==> src/rtl/vector_hazard_ctrl.sv <==
// Pipeline hazard controller: sequences vectorial instructions through execute one
// element per cycle, resolves load-use stalls and taken-branch flushes.
module vector_hazard_ctrl #(
    parameter int unsigned LANES  = 4,
    parameter int unsigned ELEM_W = 2,
    parameter int unsigned CNT_W  = 16
) (
    input  logic              clk,
    input  logic              rst,
    input  logic              vectorialE,
    input  logic              ResultSrcE,
    input  logic [5:0]        RD_E,
    input  logic [5:0]        RS1_D,
    input  logic [5:0]        RS2_D,
    input  logic              PCSrcE,
    output logic              StallF,
    output logic              StallD,
    output logic              StallE,
    output logic              FlushD,
    output logic              FlushE,
    output logic [ELEM_W-1:0] ElemIdxE,
    output logic              VecBusy,
    output logic              VecDone,
    output logic [CNT_W-1:0]  StallCnt
);

    localparam int unsigned       LAST_IDX   = LANES - 1;
    localparam bit                MULTI_LANE = (LANES > 1);
    localparam logic [ELEM_W-1:0] LAST_ELEM  = ELEM_W'(LAST_IDX);

    typedef enum logic {
        IDLE,
        RUN
    } state_t;

    state_t            state_q, state_d;
    logic [ELEM_W-1:0] elem_q, elem_d;
    logic [CNT_W-1:0]  stall_cnt_q;
    logic              load_use;
    logic              vec_hold;

    // State and element counter register
    always_ff @(posedge clk) begin
        if (rst) begin
            state_q <= IDLE;
            elem_q  <= '0;
        end else begin
            state_q <= state_d;
            elem_q  <= elem_d;
        end
    end

    // Next state plus Mealy control outputs
    always_comb begin
        state_d  = state_q;
        elem_d   = elem_q;
        StallF   = 1'b0;
        StallD   = 1'b0;
        StallE   = 1'b0;
        FlushD   = 1'b0;
        FlushE   = 1'b0;
        VecBusy  = 1'b0;
        VecDone  = 1'b0;
        ElemIdxE = elem_q;
        vec_hold = 1'b0;
        load_use = 1'b0;

        case (state_q)
            IDLE: begin
                elem_d = '0;
                if (vectorialE && MULTI_LANE) begin
                    state_d = RUN;
                    elem_d  = ELEM_W'(1);
                end
            end
            RUN: begin
                if (elem_q == LAST_ELEM) begin
                    state_d = IDLE;
                    elem_d  = '0;
                end else begin
                    elem_d = elem_q + ELEM_W'(1);
                end
            end
            default: begin
                state_d = IDLE;
                elem_d  = '0;
            end
        endcase

        VecBusy  = (state_q == RUN) || vectorialE;
        VecDone  = VecBusy && (elem_q == LAST_ELEM);
        vec_hold = VecBusy && !VecDone;

        // Register 0 is hardwired zero, so it never forms a dependency
        load_use = ResultSrcE && (RD_E != 6'd0) && ((RD_E == RS1_D) || (RD_E == RS2_D));

        if (vec_hold) begin
            StallF = 1'b1;
            StallD = 1'b1;
            StallE = 1'b1;
        end else if (!VecBusy && PCSrcE) begin
            FlushD = 1'b1;
            FlushE = 1'b1;
        end else if (!VecBusy && load_use) begin
            StallF = 1'b1;
            StallD = 1'b1;
            FlushE = 1'b1;
        end
    end

    // Saturating count of front-end stall cycles
    always_ff @(posedge clk) begin
        if (rst) begin
            stall_cnt_q <= '0;
        end else if (StallF && (stall_cnt_q != '1)) begin
            stall_cnt_q <= stall_cnt_q + CNT_W'(1);
        end
    end

    assign StallCnt = stall_cnt_q;

endmodule

==> config.mk <==
export PLATFORM = asap7
export DESIGN_NAME = vector_hazard_ctrl
export DESIGN_NICKNAME = d
export VERILOG_FILES = /design/src/rtl/vector_hazard_ctrl.sv
export SDC_FILE = /design/constraint.sdc
export NUM_CORES = 1
export LEC_CHECK = 0
export ABC_CLOCK_PERIOD_IN_PS = 762
export BUFFER_PORTS_ARGS = -buffer_cell BUFx2_ASAP7_75t_R
export CAP_MARGIN = 20
export CORE_MARGIN = 0.75
export CORE_UTILIZATION = 55
export CORNER = TC
export CTS_CLUSTER_SIZE = 12
export DETAILED_ROUTE_END_ITERATION = 10
export PLACE_DENSITY = 0.86
export REMOVE_ABC_BUFFERS = 1
export SETUP_SLACK_MARGIN = 20.0
export SYNTH_ARGS = -nofsm -noshare
export SYNTH_HDL_FRONTEND = slang
export SYNTH_SLANG_ARGS = --single-unit
==> constraint.sdc <==
# times in ps, capacitances in fF
create_clock -name clk -period 762 [get_ports clk]
set_clock_uncertainty 10 [all_clocks]
set_input_delay 0 -clock clk [delete_from_list [all_inputs] [get_ports clk]]
set_output_delay 0 -clock clk [all_outputs]
set_load 2 [all_outputs]
* Word level (Yosys, flattened, before mapping) *
Cells that the tools add are included.

word-level totals
  bits in registers = 19
  input port bits = 23
  output and inout port bits = 25
  word-level logic and storage cells = 36

cells by class
  add/sub/neg operators = 2
  eq/ne operators = 4
  muxes and demuxes = 14
  bitwise gates (word level) = 1
  reductions and logical operators = 12

operators with widths
  kind                                            count
  adder 16 x 1 -> 16 bit (second input constant)  1
  != test 16 bit (second input constant)          1
  equality test 6 bit                             2
  two-way mux 1 bit                               11
  logical AND 1 bit                               7
  nonzero test 6 bit                              1
  case mux 2 bit (2 select lines)                 1
  adder 2 x 1 -> 2 bit (second input constant)    1
  equality test 2 bit (second input constant)     1
  logical NOT 1 bit                               2
  logical OR 1 bit                                2
  two-way mux 2 bit                               1
  case mux 1 bit (2 select lines)                 1
  inverter 1 bit                                  1

* Longest topological paths before layout *
  word-level depth = 8
  mapped depth = 9
  depth with buffers taken out = 8

* Worst setup path after synthesis *
No wires, ideal clock.

  path kind = reg2reg
  start point = register stall_cnt_q[2] (netlist: StallCnt[2])
  end point = register stall_cnt_q[1] (netlist: StallCnt[1])
  library setup time = 6.8 ps
  arrival time = 312.0 ps
  required time = 745.2 ps
  setup slack = 433.3 ps
  stages on the path, launching flop included = 9
  buffers on the path = 2
  clock period less this slack = 328.7 ps
  cell sequence = DFFHQNx1 OR5x1 OR5x1 BUFx6f OR2x2 BUFx6f AND2x4 AO21x1 OA211x2

between the ends
  longest elaborated chain between the ends = 2

RTL lines
  element                 RTL line  text
  from (decl)             38        logic [CNT_W-1:0] stall_cnt_q;
  from (signal assigned)  116       stall_cnt_q <= stall_cnt_q + CNT_W'(1);
  != test 16 bit          115       end else if (StallF && (stall_cnt_q != '1)) begin
  logical AND 1 bit       115

No other way between the ends.
A chain may end at the register's enable or synchronous reset.

* Worst setup path in the final report *
  start point = register state_q
  end point = output StallD

between the ends
  longest elaborated chain between the ends = 6
  elaborated cells between the ends (all ways) = 10
  those cells by class = 3 x mux; 7 x reduce/logical

RTL lines
  element                 RTL line  text
  from (decl)             36        state_t state_q, state_d;
  from (signal assigned)  48        state_q <= state_d;
  logical OR 1 bit *      90        VecBusy = (state_q == RUN) || vectorialE;
  logical NOT 1 bit       101, 104
  logical AND 1 bit       104       end else if (!VecBusy && load_use) begin
  two-way mux 1 bit       104
  two-way mux 1 bit       101       end else if (!VecBusy && PCSrcE) begin
  two-way mux 1 bit *     97        if (vec_hold) begin
  to (decl)               17        output logic StallD,

Every way passes the cells marked *; elsewhere a longest branch is shown, timed or not.

==> metrics.md <==
| Metric | Value |
|---|---|
| Max Cap Viol | `0` |
| Peak VDD IR | `1.723 mV` |
| Most common cell on crit path | `INVx1` |
| CP Launch Type | `flip-flop` |
| Multi-input logic area | `10.96 sq um` |
| Clock slew seen by the registers of the worst setup and hold paths | `33 ps` |
| Final setup TNS | `0 ps` |
| Post-layout min period | `375.6 ps` |
| WP buf/inv | `3` |
| Largest net degree at the start of global routing | `20` |
| CTS tree | `done` |
| GRT Util Overall | `9.278%` |
| CTS Sinks | `19` |
| Top cell family by delay on the critical path | `buffers and inverters` |
| CP Cell Sequence | `AND2x2, INVx1, OA21x2, AOI21x1, INVx1, BUFx2` |
| Routed vias | `1,487` |
| Data required time of the worst path | `752 ps` |
| Number of global-route vias before repair | `1,579` |
| Mapped cell area | `18.40 sq um` |
| Worst setup EP type | `output port` |
| Row count | `21` |
| DR vias/cell | `6.145` |
| Clk Latency, worst-skew pair | `46 ps` |
| Final ANT Viol Nets | `0` |
| Power per Cell Area | `2561 nW/um^2` |
| Initial Utilization | `56.69%` |
| First-pass GRT wire length | `626 um` |
| Post-Syn Area per Cell | `0.1227 sq um` |
| Synth Instances | `150` |
| Final setup violation count | `0` |
| Fillers | `166` |
| Leak | `20.11 nW` |
| Ports | `48` |
| Storage element area | `5.540 sq um` |
| Routed wire length | `369 um` |
| Max H-tree Level | `1` |
| Post_cts resized | `0` |
| Slew Viols, Final | `0` |
| Fin nets | `224` |
| Final Power | `0.05918 mW` |
| Worst-Margin Slew | `164.6 ps` |
| Rel. slew slack | `48.57%` |
| Netlist cell types | `24` |
| Share of layout cells above drive strength 1 | `46.50%` |
| Final Hold Violating Endpoints | `0` |
| Status | `finished, final reports clean` |
| Arr. time, crit path | `366 ps` |
| Port buffer count | `47` |
| Ys Warns | `1` |
| Global placer's final weighted congestion | `0.5400` |
| GRT overflow | `0` |
| Synthesis-stage register bit count | `19` |
| DRC Markers | `0` |
| Root Driver | `BUFx2` |
| TritonCTS buffer count | `3` |
| Post-CTS setup buffer count | `0` |
| RSZ-0062 raised after global routing | `false` |
| Routed WL per cell | `1.525 um` |
| Post-layout util | `71.20%` |
| CP Class | `reg2out` |
| Core outline area | `32.46 sq um` |
| Vert. Die Dim | `7.283 um` |
| Max clock buf depth | `2` |
| DR pass1 iterations | `2` |
| Area grow syn2layout | `25.59%` |
| Critical Path Fanout Max | `19` |
| CTS Hold Bufs | `6` |
| Max stage delay cell, worst path | `INVx1` |
| Max Fclk | `2663 MHz` |
| Initial DRC count | `31` |
| Die width | `7.283 um` |
| Ant. Diodes | `0` |
| CP max stage delay | `88 ps` |
| Fraction of the yosys area taken by sequential cells | `30.11%` |
| Die area | `53.04 sq um` |
| HP Class | `in2reg` |
| M4 WL | `32 um` |
| DR WL M3 | `178 um` |
| Wl on M2 | `137 um` |
| Detailed placement HPWL | `297.3 um` |
| Final period util | `49.29%` |
==> registers in the layout (all words and copies together) (netlist names) <==
signal and flops:
StallCnt 16, state_q 1, ElemIdxE 2
==> placed cells by master (no fill, tap or decap), drive strengths merged <==
cell and instances:
AND2 4, AND3 9, AND4 3, AND5 1, AO21 8, AO22 1, AO31 5, AOI21 2
AOI211 3, BUF 57, DFFHQN 19, INV 28, NAND2 2, NOR2 9, OA21 6, OA211 5
OR2 3, OR3 15, OR4 3, OR5 4, XNOR2 13
==> synth_stat cells <==
cell	n	area [sq um]
AO31x2	5	1.166
AOI21x1	2	0.2333
AND3x1	9	0.7873
AND5x1	1	0.1166
OR5x1	4	0.4666
OR4x1	3	0.3062
NAND2x1	2	0.1750
BUFx2	4	0.2916
INVx1	28	1.225
AND4x1	3	0.3062
AND2x2	3	0.2624
OR2x2	3	0.2624
OA21x2	6	0.6124
DFFHQNx1	19	5.540
NOR2x1	9	0.7873
BUFx6f	2	0.2916
AO21x1	8	0.6998
AO22x1	1	0.1312
BUFx3	1	0.08748
OR3x1	15	1.312
XNOR2x2	13	2.085
OA211x2	5	0.5832
AND2x4	1	0.1458
AOI211x1	3	0.5249
==> path summary, 6_finish.rpt <==
kind | from | slack (ps) | to | cells after the start
min | rst | 5 | StallCnt[9] | 5
min reg2reg | StallCnt[9] | 56 | StallCnt[9] | 1
max | state_q | 386 | StallD | 6
max reg2reg | StallCnt[2] | 390 | StallCnt[2] | 7
==> tightest hold or removal path, delay by kind of cell <==
family / cells / cell delay, ps
buf+inv: 3 / 49
compound gates: 2 / 29
==> per-stage QoR <==
step	worst slack [ps]	area, sq um	hold slack, ps	instances
after floorplan	397.0	17.73	-14.31	143
after global placement	405.7	22.38	18.78	232
after detailed placement	395.3	22.38	19.06	232
after CTS	389.4	23.11	4.753	242
after global routing	373.5	23.11	3.477	242
final	386.4	23.11	4.636	242
==> per-layer routing <==
layer | GRT usage [%] | share of wire, %
M2 | 18.61 | 37
M5 | 4.041 | 5.7
M6 | 0 | 0
M4 | 3.107 | 8.7
M7 | 0 | 0
M3 | 19.73 | 48
==> final cells by class <==
cell class | count | area share [%]
inverters | 28 | 5.300
flip-flops and latches | 19 | 23.97
well taps | 42 | 5.300
clock buffers | 4 | 1.262
multi-input cells | 96 | 47.44
repair buffers | 53 | 16.72
==> power by group <==
part	total, mW	leakage (nW)	internal (mW)	switching (mW)
Combinational	0.0140	15.6	0.00776	0.00624
Sequential	0.0309	4.19	0.0301	0.000850
Clock	0.0142	0.273	0.00537	0.00887
Total	0.0592	20.1	0.0432	0.0160
==> cell families after synthesis <==
logic type / synth area share [%]
xor gates and xnor gates: 11.33
buffers and inverters: 10.30
and+or+nand+nor: 26.78
AOI/OAI and AO/OA: 21.47
DFF: 30.11
No activity file was read; power rests on OpenSTA's default activity.
